## src/rtl/led_sequencer_if.sv

```systemverilog
// led_sequencer_if: mode-select req/ack handshake between control logic and the LED sequencer
interface led_sequencer_if;
  logic       mode_req;
  logic [1:0] mode_in;
  logic       mode_ack;
  logic [1:0] mode;
  modport master(output mode_req, mode_in, input mode_ack, mode);
  modport slave(input mode_req, mode_in, output mode_ack, mode);
endinterface

```

## src/rtl/led_sequencer.sv

```systemverilog
// led_sequencer: prescaled 3-bit LED pattern generator with req/ack mode select
// Optional PWM dimming via duty input when LED_SEQ_PWM_EN is defined.
module led_sequencer #(
  parameter int DIV = 12_000_000,
  parameter int CW  = 24
) (
  input  logic             clock,
  input  logic             reset,
  input  logic             run,
  led_sequencer_if.slave   ms,
  output logic             tick,
  output logic [2:0]       out0
`ifdef LED_SEQ_PWM_EN
  ,
  input  logic [7:0]       duty
`endif
);
  typedef enum logic [1:0] {COUNT, ROTATE, BOUNCE, OFF} mode_t;
  mode_t         mode_q, mode_d, mi;
  logic [CW-1:0] cnt_q, cnt_d;
  logic [2:0]    pat_q, pat_d, out0_q, out0_d;
  logic          dir_q, dir_d, tick_q, tick_d, ack_q, ack_d, seen_q, seen_d;
  logic          load, wrap;
`ifdef LED_SEQ_PWM_EN
  logic [7:0]    pwm_q;
  always_ff @(posedge clock or posedge reset)
    if (reset) pwm_q <= '0;
    else pwm_q <= pwm_q + 8'd1;
`endif
  always_comb begin
    mi     = mode_t'(ms.mode_in);
    load   = ms.mode_req & ~ack_q & ~seen_q;
    wrap   = run & (cnt_q == CW'(DIV - 1));
    // seen blocks re-acceptance until mode_req has dropped at least once
    seen_d = ms.mode_req & (seen_q | load);
    ack_d  = load;
    tick_d = wrap & ~load;
    cnt_d  = (load | wrap) ? '0 : run ? cnt_q + CW'(1) : cnt_q;
    mode_d = load ? mi : mode_q;
    pat_d  = pat_q;
    dir_d  = dir_q;
    if (load) begin
      pat_d = (mi == ROTATE || mi == BOUNCE) ? 3'b001 : 3'b000;
      dir_d = 1'b1;
    end else if (tick_d) begin
      case (mode_q)
        COUNT:   pat_d = pat_q + 3'd1;
        ROTATE:  pat_d = {pat_q[1:0], pat_q[2]};
        BOUNCE: begin
          pat_d = dir_q ? (pat_q == 3'b100 ? 3'b010 : pat_q << 1)
                        : (pat_q == 3'b001 ? 3'b010 : pat_q >> 1);
          dir_d = dir_q ? (pat_q != 3'b100) : (pat_q == 3'b001);
        end
        default: pat_d = 3'b000;
      endcase
    end
`ifdef LED_SEQ_PWM_EN
    out0_d = pat_q & {3{pwm_q < duty}};
`else
    out0_d = pat_q;
`endif
  end
  always_ff @(posedge clock or posedge reset)
    if (reset) begin
      mode_q <= COUNT;
      cnt_q  <= '0;
      pat_q  <= '0;
      dir_q  <= 1'b1;
      tick_q <= 1'b0;
      ack_q  <= 1'b0;
      seen_q <= 1'b0;
      out0_q <= '0;
    end else begin
      mode_q <= mode_d;
      cnt_q  <= cnt_d;
      pat_q  <= pat_d;
      dir_q  <= dir_d;
      tick_q <= tick_d;
      ack_q  <= ack_d;
      seen_q <= seen_d;
      out0_q <= out0_d;
    end
  assign ms.mode_ack = ack_q;
  assign ms.mode     = mode_q;
  assign tick        = tick_q;
  assign out0        = out0_q;
endmodule

```

## src/flat_wrapper.sv

```systemverilog
// flat-port wrapper written by rule: the top's interface ports become plain ports
module led_sequencer_flat 
#(
  parameter int DIV = 12_000_000,
  parameter int CW  = 24
)
  (clock, reset, run, tick, out0, ms_mode_req, ms_mode_in, ms_mode_ack, ms_mode);
  led_sequencer_if ms_i ();
  input  logic clock;
  input  logic reset;
  input  logic run;
  output logic tick;
  output logic [2:0] out0;
  input wire logic [$bits(ms_i.mode_req)-1:0] ms_mode_req;
  input wire logic [$bits(ms_i.mode_in)-1:0] ms_mode_in;
  output wire logic [$bits(ms_i.mode_ack)-1:0] ms_mode_ack;
  output wire logic [$bits(ms_i.mode)-1:0] ms_mode;
  assign ms_i.mode_req = ms_mode_req;
  assign ms_i.mode_in = ms_mode_in;
  assign ms_mode_ack = ms_i.mode_ack;
  assign ms_mode = ms_i.mode;
  led_sequencer #(.DIV(DIV), .CW(CW)) u_core (.clock(clock), .reset(reset), .run(run), .ms(ms_i), .tick(tick), .out0(out0));
endmodule
```

## config.mk

```make
export PLATFORM = asap7
export DESIGN_NAME = led_sequencer_flat
export DESIGN_NICKNAME = d
export VERILOG_FILES = /design/src/rtl/led_sequencer_if.sv /design/src/rtl/led_sequencer.sv /design/src/flat_wrapper.sv
export SDC_FILE = /design/constraint.sdc
export NUM_CORES = 1
export LEC_CHECK = 0
export BUFFER_PORTS_ARGS = -buffer_cell BUFx4_ASAP7_75t_R
export CORE_UTILIZATION = 55
export CORNER = TC
export DETAILED_ROUTE_END_ITERATION = 8
export PLACE_DENSITY_LB_ADDON = 0.12
export SYNTH_ARGS = -nofsm -noshare
export SYNTH_HDL_FRONTEND = slang
export SYNTH_SLANG_ARGS = --single-unit
```

## constraint.sdc

```tcl
# times in ps, capacitances in fF
create_clock -name clock -period 780 [get_ports clock]
set_input_delay 234 -clock clock [delete_from_list [all_inputs] [get_ports clock]]
set_output_delay 234 -clock clock [all_outputs]
set_load 1 [all_outputs]
```

# After elaboration in Yosys (flattened, before gate mapping)
# Cells that the tools add are included.
# classes
addsub,2
eq_ne,8
muxes,13
n_bitwise,10
reduce_logical,6
# op_table
operator,count
2-to-1 mux 24 bit,2
"adder 24 x 1 -> 24 bit, second input constant",1
"equality test 24 bit, second input constant",1
2-to-1 mux 3 bit,4
one-hot mux 3 bit (3 select lines),1
nonzero test 2 bit,3
bitwise AND 1 bit,5
2-to-1 mux 1 bit,5
"equality test 2 x 1 -> 1 bit, second input constant",2
"equality test 2 bit, second input constant",2
"adder 3 x 1 -> 3 bit, second input constant",1
"equality test 3 x 1 -> 1 bit, second input constant",1
"equality test 3 bit, second input constant",1
"inequality test 3 bit, second input constant",1
inverter 1 bit,3
logical NOT 2 bit,1
2-to-1 mux 2 bit,1
OR 1 bit,2
AND reduction 2 bit,1
logical OR 1 bit,1
# totals
register_bits,36
inputBits,6
out_inout_bits,7

# Depth between registers and ports, before layout
# Gate-level depths: netlist (run 1).
# logic_depth
ltp_word,7
ltp_mapped,7
ltp_nobuf,6

# Least setup slack after synthesis (run 1)
# OpenSTA, ideal clock, no wires.
# synth_path
path_kind,input to register
start,in run
end,reg u_core.cnt_q[18]
arrival_time_ps,426.1
path_slack_ps,335.4
cell_stages,7
path_cell_list,INVx1 > OR5x1 > BUFx6f > OR3x1 > BUFx6f > XOR2x2 > AND2x4
# synth_via
elab_chain_cells,3
elab_cells_between_ends,4
cone_classes,mux (1); bitwise (2); reduce/logical (1)
# synth_rtl
item,line_no,text
start: declaration,flat_wrapper.sv:11,input logic run;
bitwise AND 1 bit,led_sequencer.sv:33,wrap = run & (cnt_q == CW'(DIV - 1));
OR 1 bit,led_sequencer.sv:38,cnt_d = (load | wrap) ? '0 : run ? cnt_q + CW'(1) : cnt_q;
2-to-1 mux 24 bit / nonzero test 2 bit (equally long branches),-,
end signal: assignment,led_sequencer.sv:75,cnt_q <= cnt_d;
end: declaration,led_sequencer.sv:20,"logic [CW-1:0] cnt_q, cnt_d;"
# Parallel ways exist; a longest one is shown, timed or not.
# A chain may end at the register's enable or synchronous reset.

# Worst setup path in the final report (run 1)
# layout_path
start,in run
end,reg u_core.cnt_q[22]
# Same word-level chain as after synthesis.

==> impl_metrics.py, run 1 <==
metrics = {
    "yosys": {
        "yosysWarnings": 1,
        "synth.top_cells.by_area": "DFFASRHQNx1 (47%), OR3x1 (4.6%), XOR2x2 (4.5%)",
        "netlist.area_leader.share_pct": 47.37,
        "synth_seq_cells": 36,
        "seq_area_frac_synth_pct": 47.37,
        "ys_types": 30,
        "yosysTopAreaCell": "DFFASRHQNx1",
        "syn_area_per_cell_um2": 0.1508,
        "syn_area_um2": 28.81,
        "synth_cells": 191,
    },
    "sta": {
        "min_period_ps": 483.9,
        "max_freq_mhz": 2067,
        "hold_violations": 0,
        "setup_tns_ps": 0,
        "period_share_pct": 62.04,
        "worstMarginPinSlew_ps": 200.1,
        "skew_ps": 5.582,
        "finalSetupViolCount": 0,
        "drv_slew": 0,
        "slew-limit-headroom_pct": 37.46,
        "rsz0062_at_grt": "false",
    },
    "place": {
        "gp_congestion": 0.5215,
        "place_area_um2": 32.70,
        "portBuffers": 12,
        "dp.cells": 287,
        "dpl.hpwl_um": 336.1,
    },
    "critical_path": {
        "cp_top_family": "compound AO/OA/AOI/OAI gates",
        "path_max_fanout": 23,
        "endpoint_kind": "flop",
        "cp.required_ps": 825,
        "path_cells": "BUFx4, INVx1, OR5x1, NOR2x2, AOI21x1, OA211x2",
        "max_stage_delay_ps": 80,
        "path_class": "input pin to flop",
        "cpMaxStageDelayCell": "OR5x1",
        "worstSetupStartpointType": "input pin",
        "cp.arrival_ps": 529,
        "cp_num_buf_inv": 2,
    },
    "final_layout": {
        "final_core_utilization_pct": 66.31,
        "instances_no_fill": 295,
        "final_nets": 248,
        "final_area_um2": 33.43,
        "areaGrowthSynthToFinish_pct": 16.04,
        "layout_common_cells": "DFFASRHQNx1 (36), TIEHIx1 (36), INVx1 (18)",
        "num_antenna_cells": 0,
        "drive_above_1_share_pct": 30.45,
        "fill_cells": 310,
    },
    "routing": {
        "first_iter_violations": 29,
        "wl_m3_um": 230,
        "drt_first_pass_iters": 3,
        "drc": 0,
        "antenna_left": 0,
        "routed_wl_um": 447,
        "wl_m4_um": 26,
        "wl_m2_um": 182,
        "wl_per_cell_um": 1.515,
        "avgViaCountPerCell": 6.119,
        "vias": 1805,
    },
    "clock_tree": {
        "htreeDepth": 2,
        "cts_setup_buffers": 0,
        "ctsHoldBuffers": 0,
        "clock-sinks": 36,
        "cts.path.max_buffers": 2,
        "ctsResizeCount": 0,
        "cts_root_buf": "BUFx2",
        "clk_latency_ps": 53,
        "cts_buffers": 5,
        "cts.clk_slew.worst_paths_ps": 35,
        "cts_tree": "done",
    },
    "power_and_ir_drop": {
        "power_w": 0.00009355,
        "p_per_area_mw_per_mm2": 2798,
        "cellLeakagePower_nw": 23.45,
        "ir_drop_uv": 625.6,
    },
    "global_routing": {
        "grt_pass1_wl_um": 747,
        "grt_usage_pct": 6.788,
        "grt_pass1_vias": 1655,
        "grt_overflow": 0,
        "grt_max_degree": 25,
    },
    "floorplanning": {
        "die_x_um": 9.237,
        "ioPinCount": 13,
        "die_h_um": 9.237,
        "dieArea_um2": 85.32,
        "core_um2": 50.42,
        "start_util_pct": 57.14,
        "row_count": 26,
    },
    "run": {
        "maxCapViolCount": 0,
    },
    "outcome": {
        "outcome": "completed",
    },
    "min_path": {
        "hold_path_class": "flop to flop",
    },
}
## synth_stat cells
cell type and count:
AND2x2 12, AND2x4 1, AND3x1 11, AND3x2 3, AND4x1 4, AND5x1 1, AND5x2 1, AO21x1 8
AO32x1 1, AOI21x1 2, BUFx3 2, BUFx6f 2, DFFASRHQNx1 36, INVx1 18, INVx2 1, NAND2x1 9
NAND3x1 1, NOR2x1 5, NOR2x2 1, OA211x2 7, OA21x2 4, OAI21x1 9, OR2x2 9, OR2x4 2
OR3x1 15, OR4x1 7, OR5x1 6, TIEHIx1 1, XNOR2x2 4, XOR2x2 8
## path summary, 6_finish.rpt
check / slack, ps / depth (start not counted) / startpoint / endpoint
max in group asynchronous: 428 / 3 / reset / u_core.dir_q$_DFFE_PP1P_
setup reg to reg: 397 / 5 / u_core.cnt_q[5]$_DFFE_PP0P_ / u_core.cnt_q[22]$_DFFE_PP0P_
min in group asynchronous: 231 / 2 / reset / u_core.seen_q$_DFF_PP0_
setup / recovery: 296 / 6 / run / u_core.cnt_q[22]$_DFFE_PP0P_
hold reg to reg: 67 / 1 / u_core.ms.mode_ack$_DFF_PP0_ / u_core.seen_q$_DFF_PP0_
hold / removal: 67 / 1 / u_core.ms.mode_ack$_DFF_PP0_ / u_core.seen_q$_DFF_PP0_
## power breakdown
group	leakage [nW]	switching, W	internal (W)
logic	17.2	0.00000919	0.00000970
clock network	0.827	0.0000186	0.0000130
registers	5.43	0.00000418	0.0000388
## per-stage QoR
step | setup slack (ps) | hold slack (ps)
finish | 296.1 | 66.96
floorplan | 335.4 | 67.83
detailed placement | 242.6 | 69.85
global route | 292.9 | 67.65
CTS | 302.6 | 67.24
global placement | 247.3 | 69.37
## routing by layer
metal	vias to the layer above	global-route usage [%]	share of wire, %
M6	0	0	0
M7	-	0	0
M5	0	1.838	1.8
M1	730	-	-
M2	1020	15.46	41
M4	9	2.235	5.8
M3	46	13.54	51
## kinds of logic after synthesis
logic type	count (synthesis)	share of synthesized area (%)
XOR/XNOR	12	6.680
AO/OA/AOI/OAI	31	11.54
AND/OR/NAND/NOR	88	29.71
flip-flops	36	47.37
other	1	0.1518
buffers and inverters	23	4.555
## final cells by class
cell class | instances | area [um2] | share of cell area [%]
clock inverter | 2 | 0.1604 | 0.4797
sequential | 36 | 13.65 | 40.82
clock buffer | 6 | 0.5686 | 1.701
timing repair buffer | 13 | 1.312 | 3.925
tap | 52 | 1.516 | 4.536
multi-input combinational | 131 | 13.81 | 41.30
inverter | 19 | 0.8456 | 2.529
tie | 36 | 1.575 | 4.710
## flip-flops by register name, indices dropped and copies added (netlist names)
register            cells
u_core.cnt_q           24
u_core.out0             3
u_core.out0_d           3
u_core.ms.mode          2
u_core.dir_q            1
u_core.ms.mode_ack      1
u_core.seen_q           1
u_core.tick             1
(Power assumes the default switching activity.)
==> inputs of run 2 (changes only) <==
==> constraint.sdc (replaced) <==
# times in ps, capacitances in fF
create_clock -name clock -period 495 [get_ports clock]
set_input_delay 148.5 -clock clock [delete_from_list [all_inputs] [get_ports clock]]
set_output_delay 148.5 -clock clock [all_outputs]
set_load 1 [all_outputs]
==> impl_metrics.py, run 2 (same netlist as run 1, synthesis figures left out) <==
metrics = {
    "floorplanning": {
        "start_util_pct": 57.14,
        "core_um2": 50.42,
        "die_x_um": 9.237,
        "dieArea_um2": 85.32,
        "die_h_um": 9.237,
        "ioPinCount": 13,
        "row_count": 26,
    },
    "global_routing": {
        "grt_pass1_wl_um": 758,
        "grt_overflow": 0,
        "grt_max_degree": 37,
        "grt_usage_pct": 6.814,
        "grt_pass1_vias": 1730,
    },
    "routing": {
        "vias": 1871,
        "first_iter_violations": 57,
        "wl_m2_um": 187,
        "wl_m4_um": 25,
        "wl_m3_um": 235,
        "drc": 0,
        "avgViaCountPerCell": 6.300,
        "wl_per_cell_um": 1.535,
        "antenna_left": 0,
        "drt_first_pass_iters": 4,
        "routed_wl_um": 456,
    },
    "critical_path": {
        "cp_top_family": "simple AND/OR/NAND/NOR gates",
        "cp.required_ps": 528,
        "max_stage_delay_ps": 60,
        "cpMaxStageDelayCell": "OR5x1",
        "cp_num_buf_inv": 3,
        "path_class": "input pin to flop",
        "worstSetupStartpointType": "input pin",
        "path_max_fanout": 8,
        "cp.arrival_ps": 396,
        "path_cells": "BUFx4, INVx1, OR5x1, BUFx3, OR3x1, XOR2x2, AND2x4",
        "endpoint_kind": "flop",
    },
    "clock_tree": {
        "cts_tree": "done",
        "cts.clk_slew.worst_paths_ps": 33,
        "clock-sinks": 36,
        "clk_latency_ps": 52,
        "htreeDepth": 2,
        "cts.path.max_buffers": 2,
        "cts_setup_buffers": 0,
        "cts_buffers": 5,
        "ctsResizeCount": 0,
        "ctsHoldBuffers": 0,
        "cts_root_buf": "BUFx2",
    },
    "final_layout": {
        "drive_above_1_share_pct": 31.02,
        "layout_common_cells": "DFFASRHQNx1 (36), TIEHIx1 (36), INVx1 (18)",
        "largest_reg_flops": 24,
        "fill_cells": 302,
        "final_nets": 250,
        "largest-register": "u_core.cnt_q",
        "areaGrowthSynthToFinish_pct": 17.41,
        "num_antenna_cells": 0,
    },
    "power_and_ir_drop": {
        "netSwitchingPower_w": 0.00004881,
        "intPower_w": 0.0001105,
        "p_per_area_mw_per_mm2": 4711,
        "pwr-share-seq_pct": 42.7,
        "p_comb_share_pct": 18.8,
        "power_switching_share_pct": 30.63,
        "clockPowerShare_pct": 38.5,
        "ir_drop_uv": 1443,
        "cellLeakagePower_nw": 24.16,
    },
    "sta": {
        "worstMarginPinSlew_ps": 117.5,
        "min_period_ps": 362.4,
        "setup_ws_ps": 132.6,
        "hold_violations": 0,
        "finalSetupViolCount": 0,
        "slew-limit-headroom_pct": 63.29,
        "period_share_pct": 73.21,
        "rsz0062_at_grt": "false",
        "drv_slew": 0,
        "skew_ps": 5.307,
        "max_freq_mhz": 2759,
        "setup_tns_ps": 0,
    },
    "outcome": {
        "outcome": "completed",
    },
    "run": {
        "maxCapViolCount": 0,
    },
    "min_path": {
        "hold_path_class": "flop to flop",
    },
    "place": {
        "dpl.hpwl_um": 335.2,
        "gp_congestion": 0.5113,
        "portBuffers": 12,
        "place_ws_ps": 82.33,
    },
}
-- run 2: cell types whose count changed in the layout (fill, tap and decap cells not counted) --
| cell | before | now |
|---|---|---|
| INVx4 | 1 | 0 |
| BUFx10 | 1 | 2 |
| BUFx3 | 1 | 3 |
| INVx3 | 1 | 0 |
| BUFx8 | 0 | 1 |
-- run 2: worst paths after layout --
path,slack (ps),cells after the start,endpoint,from
max,133,7,u_core.cnt_q[18]$_DFFE_PP0P_,run
min,69,1,u_core.seen_q$_DFF_PP0_,u_core.ms.mode_ack$_DFF_PP0_
max reg2reg,149,6,u_core.cnt_q[18]$_DFFE_PP0P_,u_core.cnt_q[5]$_DFFE_PP0P_
min reg2reg,69,1,u_core.seen_q$_DFF_PP0_,u_core.ms.mode_ack$_DFF_PP0_
max in group asynchronous,291,3,u_core.dir_q$_DFFE_PP1P_,reset
min in group asynchronous,132,3,u_core.seen_q$_DFF_PP0_,reset
-- run 2: final cells by class --
cell class / instances / area (um2) / share of cell area (%)
multi-input cells: 131 / 13.81 / 40.82
flip-flops and latches: 36 / 13.65 / 40.34
tie cells: 36 / 1.575 / 4.655
well taps: 52 / 1.516 / 4.483
repair buffers: 15 / 1.487 / 4.397
clock buffers: 8 / 0.9477 / 2.802
inverters: 19 / 0.8456 / 2.500
-- run 2: power by group through the flow --
stage / registers (W) / clock network [W] / logic, W
after detailed placement: 0.0000695 / 0 / 0.0000300
after global placement: 0.0000696 / 0 / 0.0000296
after CTS: 0.0000678 / 0.0000625 / 0.0000299
after global routing: 0.0000684 / 0.0000645 / 0.0000315
after floorplan: 0.0000687 / 0 / 0.0000239
final: 0.0000680 / 0.0000614 / 0.0000300
-- run 2: metrics by stage --
step / utilization (%) / instances / area, um2 / total power, W / hold WS (ps)
floorplan: - / 226 / 30.34 / 0.00009265 / 67.83
global placement: 65.21 / 289 / 32.88 / 0.00009925 / 69.33
detailed placement: 65.21 / 289 / 32.88 / 0.00009948 / 69.98
CTS: 67.09 / 297 / 33.83 / 0.0001603 / 68.98
global route: 67.09 / 297 / 33.83 / 0.0001644 / 70.68
finish: 67.09 / 297 / 33.83 / 0.0001594 / 68.97
-- run 2: routing by layer --
layer	part of all wire [%]	up-vias	track usage (%)
M6	0	0	0
M4	5.5	7	2.140
M2	41	1067	15.07
M5	1.8	0	1.838
M1	-	734	-
M3	52	63	14.05
M7	0	-	0
==> inputs of run 3 (changes only) <==
--- a/config.mk
+++ b/config.mk
@@ -6,7 +6,7 @@
 export NUM_CORES = 1
 export LEC_CHECK = 0
 export BUFFER_PORTS_ARGS = -buffer_cell BUFx4_ASAP7_75t_R
-export CORE_UTILIZATION = 55
+export CORE_UTILIZATION = 54
 export CORNER = TC
 export DETAILED_ROUTE_END_ITERATION = 8
 export PLACE_DENSITY_LB_ADDON = 0.12
==> constraint.sdc (replaced) <==
# times in ps, capacitances in fF
create_clock -name clock -period 297 [get_ports clock]
set_input_delay 89.1 -clock clock [delete_from_list [all_inputs] [get_ports clock]]
set_output_delay 89.1 -clock clock [all_outputs]
set_load 1 [all_outputs]
==> impl_metrics.py, run 3 (same netlist as run 1, synthesis figures left out) <==
metrics = {
    "sta": {
        "period_share_pct": 98.62,
        "slew-limit-headroom_pct": 74.02,
        "max_freq_mhz": 3414,
        "drv_slew": 0,
        "setup_tns_ps": 0,
        "skew_ps": 6.183,
        "hold_ws_ps": 54.69,
        "hold_violations": 0,
        "min_period_ps": 292.9,
        "finalSetupViolCount": 0,
        "worstMarginPinSlew_ps": 83.13,
    },
    "floorplanning": {
        "core_um2": 50.80,
        "row_count": 26,
        "ioPinCount": 13,
        "die_h_um": 9.304,
        "start_util_pct": 56.72,
        "dieArea_um2": 86.56,
        "die_x_um": 9.304,
    },
    "power_and_ir_drop": {
        "power_w": 0.0002738,
        "intPower_w": 0.0001905,
        "clockPowerShare_pct": 37.8,
        "pwr-share-seq_pct": 40.3,
        "cellLeakagePower_nw": 30.87,
        "netSwitchingPower_w": 0.00008327,
        "p_comb_share_pct": 21.9,
        "ir_drop_uv": 1772,
        "power_switching_share_pct": 30.41,
        "p_per_area_mw_per_mm2": 7426,
    },
    "global_routing": {
        "grt_max_degree": 29,
        "grt_overflow": 0,
        "grt_pass1_vias": 1873,
        "grt_pass1_wl_um": 845,
        "grt_usage_pct": 7.599,
    },
    "clock_tree": {
        "cts.path.max_buffers": 2,
        "cts_root_buf": "BUFx2",
        "cts_tree": "done",
        "htreeDepth": 2,
        "cts.clk_slew.worst_paths_ps": 36,
        "clk_latency_ps": 54,
        "cts_buffers": 5,
        "ctsHoldBuffers": 0,
        "clock-sinks": 36,
    },
    "place": {
        "dp.cells": 316,
        "gp_congestion": 0.5798,
        "portBuffers": 12,
        "dpl.hpwl_um": 380.6,
    },
    "critical_path": {
        "critPathCapture": "u_core.cnt_q[10]$_DFFE_PP0P_",
        "worstSetupStartpointType": "flop",
        "endpoint_kind": "flop",
        "cp.arrival_ps": 328,
        "cp.required_ps": 333,
        "reg2reg_slack_ps": 4,
        "r2r_start": "u_core.cnt_q[5]$_DFFE_PP0P_",
        "cp-startpoint": "u_core.cnt_q[5]$_DFFE_PP0P_",
        "ff2ff_path_depth": 6,
        "path_class": "flop to flop",
        "path_max_fanout": 5,
        "r2r-end": "u_core.cnt_q[10]$_DFFE_PP0P_",
    },
    "routing": {
        "wl_per_cell_um": 1.541,
        "avgViaCountPerCell": 6.100,
        "drt_first_pass_iters": 3,
        "routed_wl_um": 507,
        "vias": 2007,
        "antenna_left": 0,
        "first_iter_violations": 38,
        "drc": 0,
    },
    "final_layout": {
        "largest_reg_flops": 24,
        "final_nets": 282,
        "drive_above_1_share_pct": 39.35,
        "instances_no_fill": 329,
        "num_antenna_cells": 0,
        "areaGrowthSynthToFinish_pct": 27.99,
        "layout_common_cells": "DFFASRHQNx1 (36), TIEHIx1 (36), BUFx3 (31)",
        "final_core_utilization_pct": 72.59,
        "fill_cells": 274,
        "largest-register": "u_core.cnt_q",
    },
    "outcome": {
        "outcome": "completed",
    },
    "min_path": {
        "hold_path_class": "input pin to asynchronous set/reset pin",
    },
    "run": {
        "maxCapViolCount": 0,
    },
}
[run 3: worst min path at each step]
stage                                             from                           to  slack [ps]  depth (start not counted)
after floorplan            u_core.cnt_q[1]$_DFFE_PP0P_  u_core.cnt_q[1]$_DFFE_PP0P_          68                          2
after global routing                       ms_mode_req      u_core.seen_q$_DFF_PP0_          54                          2
after CTS                                        reset     u_core.out0[1]$_DFF_PP0_          55                          2
after global placement    u_core.ms.mode_ack$_DFF_PP0_      u_core.seen_q$_DFF_PP0_          69                          1
after detailed placement  u_core.ms.mode_ack$_DFF_PP0_      u_core.seen_q$_DFF_PP0_          70                          1
final                                            reset     u_core.out0[0]$_DFF_PP0_          55                          2
[run 3: area by class of cell]
cell class / count / area [um2] / area share [%]
multi-input combinational: 131 / 13.82 / 37.49
clock buffer: 8 / 0.9477 / 2.570
tie: 36 / 1.575 / 4.270
inverter: 19 / 0.8456 / 2.293
sequential: 36 / 13.65 / 37.01
tap: 52 / 1.516 / 4.112
timing repair buffer: 47 / 4.520 / 12.26
[run 3: metrics by stage]
stage / instance area (um2) / setup slack (ps)
6_report: 36.87 / 4.103
2_1_floorplan: 30.34 / -3.197
4_1_cts: 36.60 / 1.236
3_5_place_dp: 35.47 / -17.71
3_3_place_gp: 35.47 / -13.64
5_1_grt: 36.87 / -0.06495
[run 3: worst max-delay path, cell delays in order, from the launching register on]
cell         delay (ps)
DFFASRHQNx1          68
OR3x1                35
OR5x1                63
BUFx6f               29
OR2x2                27
XOR2x2               34
AND2x2               19
[run 3: timing repair]
action,4_1_cts,5_1_grt
gates resized for setup,0,1
setup buffers,2,3
pin swaps,0,1
endpoints found under the setup margin,1,5
[run 3: power groups by stage]
stage	Clock [W]	Sequential [W]	Combinational, W
floorplan	0	0.000114	0.0000399
global placement	0	0.000114	0.0000579
detailed placement	0	0.000114	0.0000579
CTS	0.000104	0.000111	0.0000581
global route	0.000108	0.000111	0.0000633
finish	0.000103	0.000110	0.0000601
[run 3: layer usage]
metal	track usage, %	part of all wire (%)	up-vias	wire length (um)
M7	0	0	-	0
M1	-	-	798	-
M5	1.811	1.8	0	9
M3	14.98	51	100	257
M6	0	0	0	0
M2	18.06	40	1092	201
M4	2.250	7.7	17	39
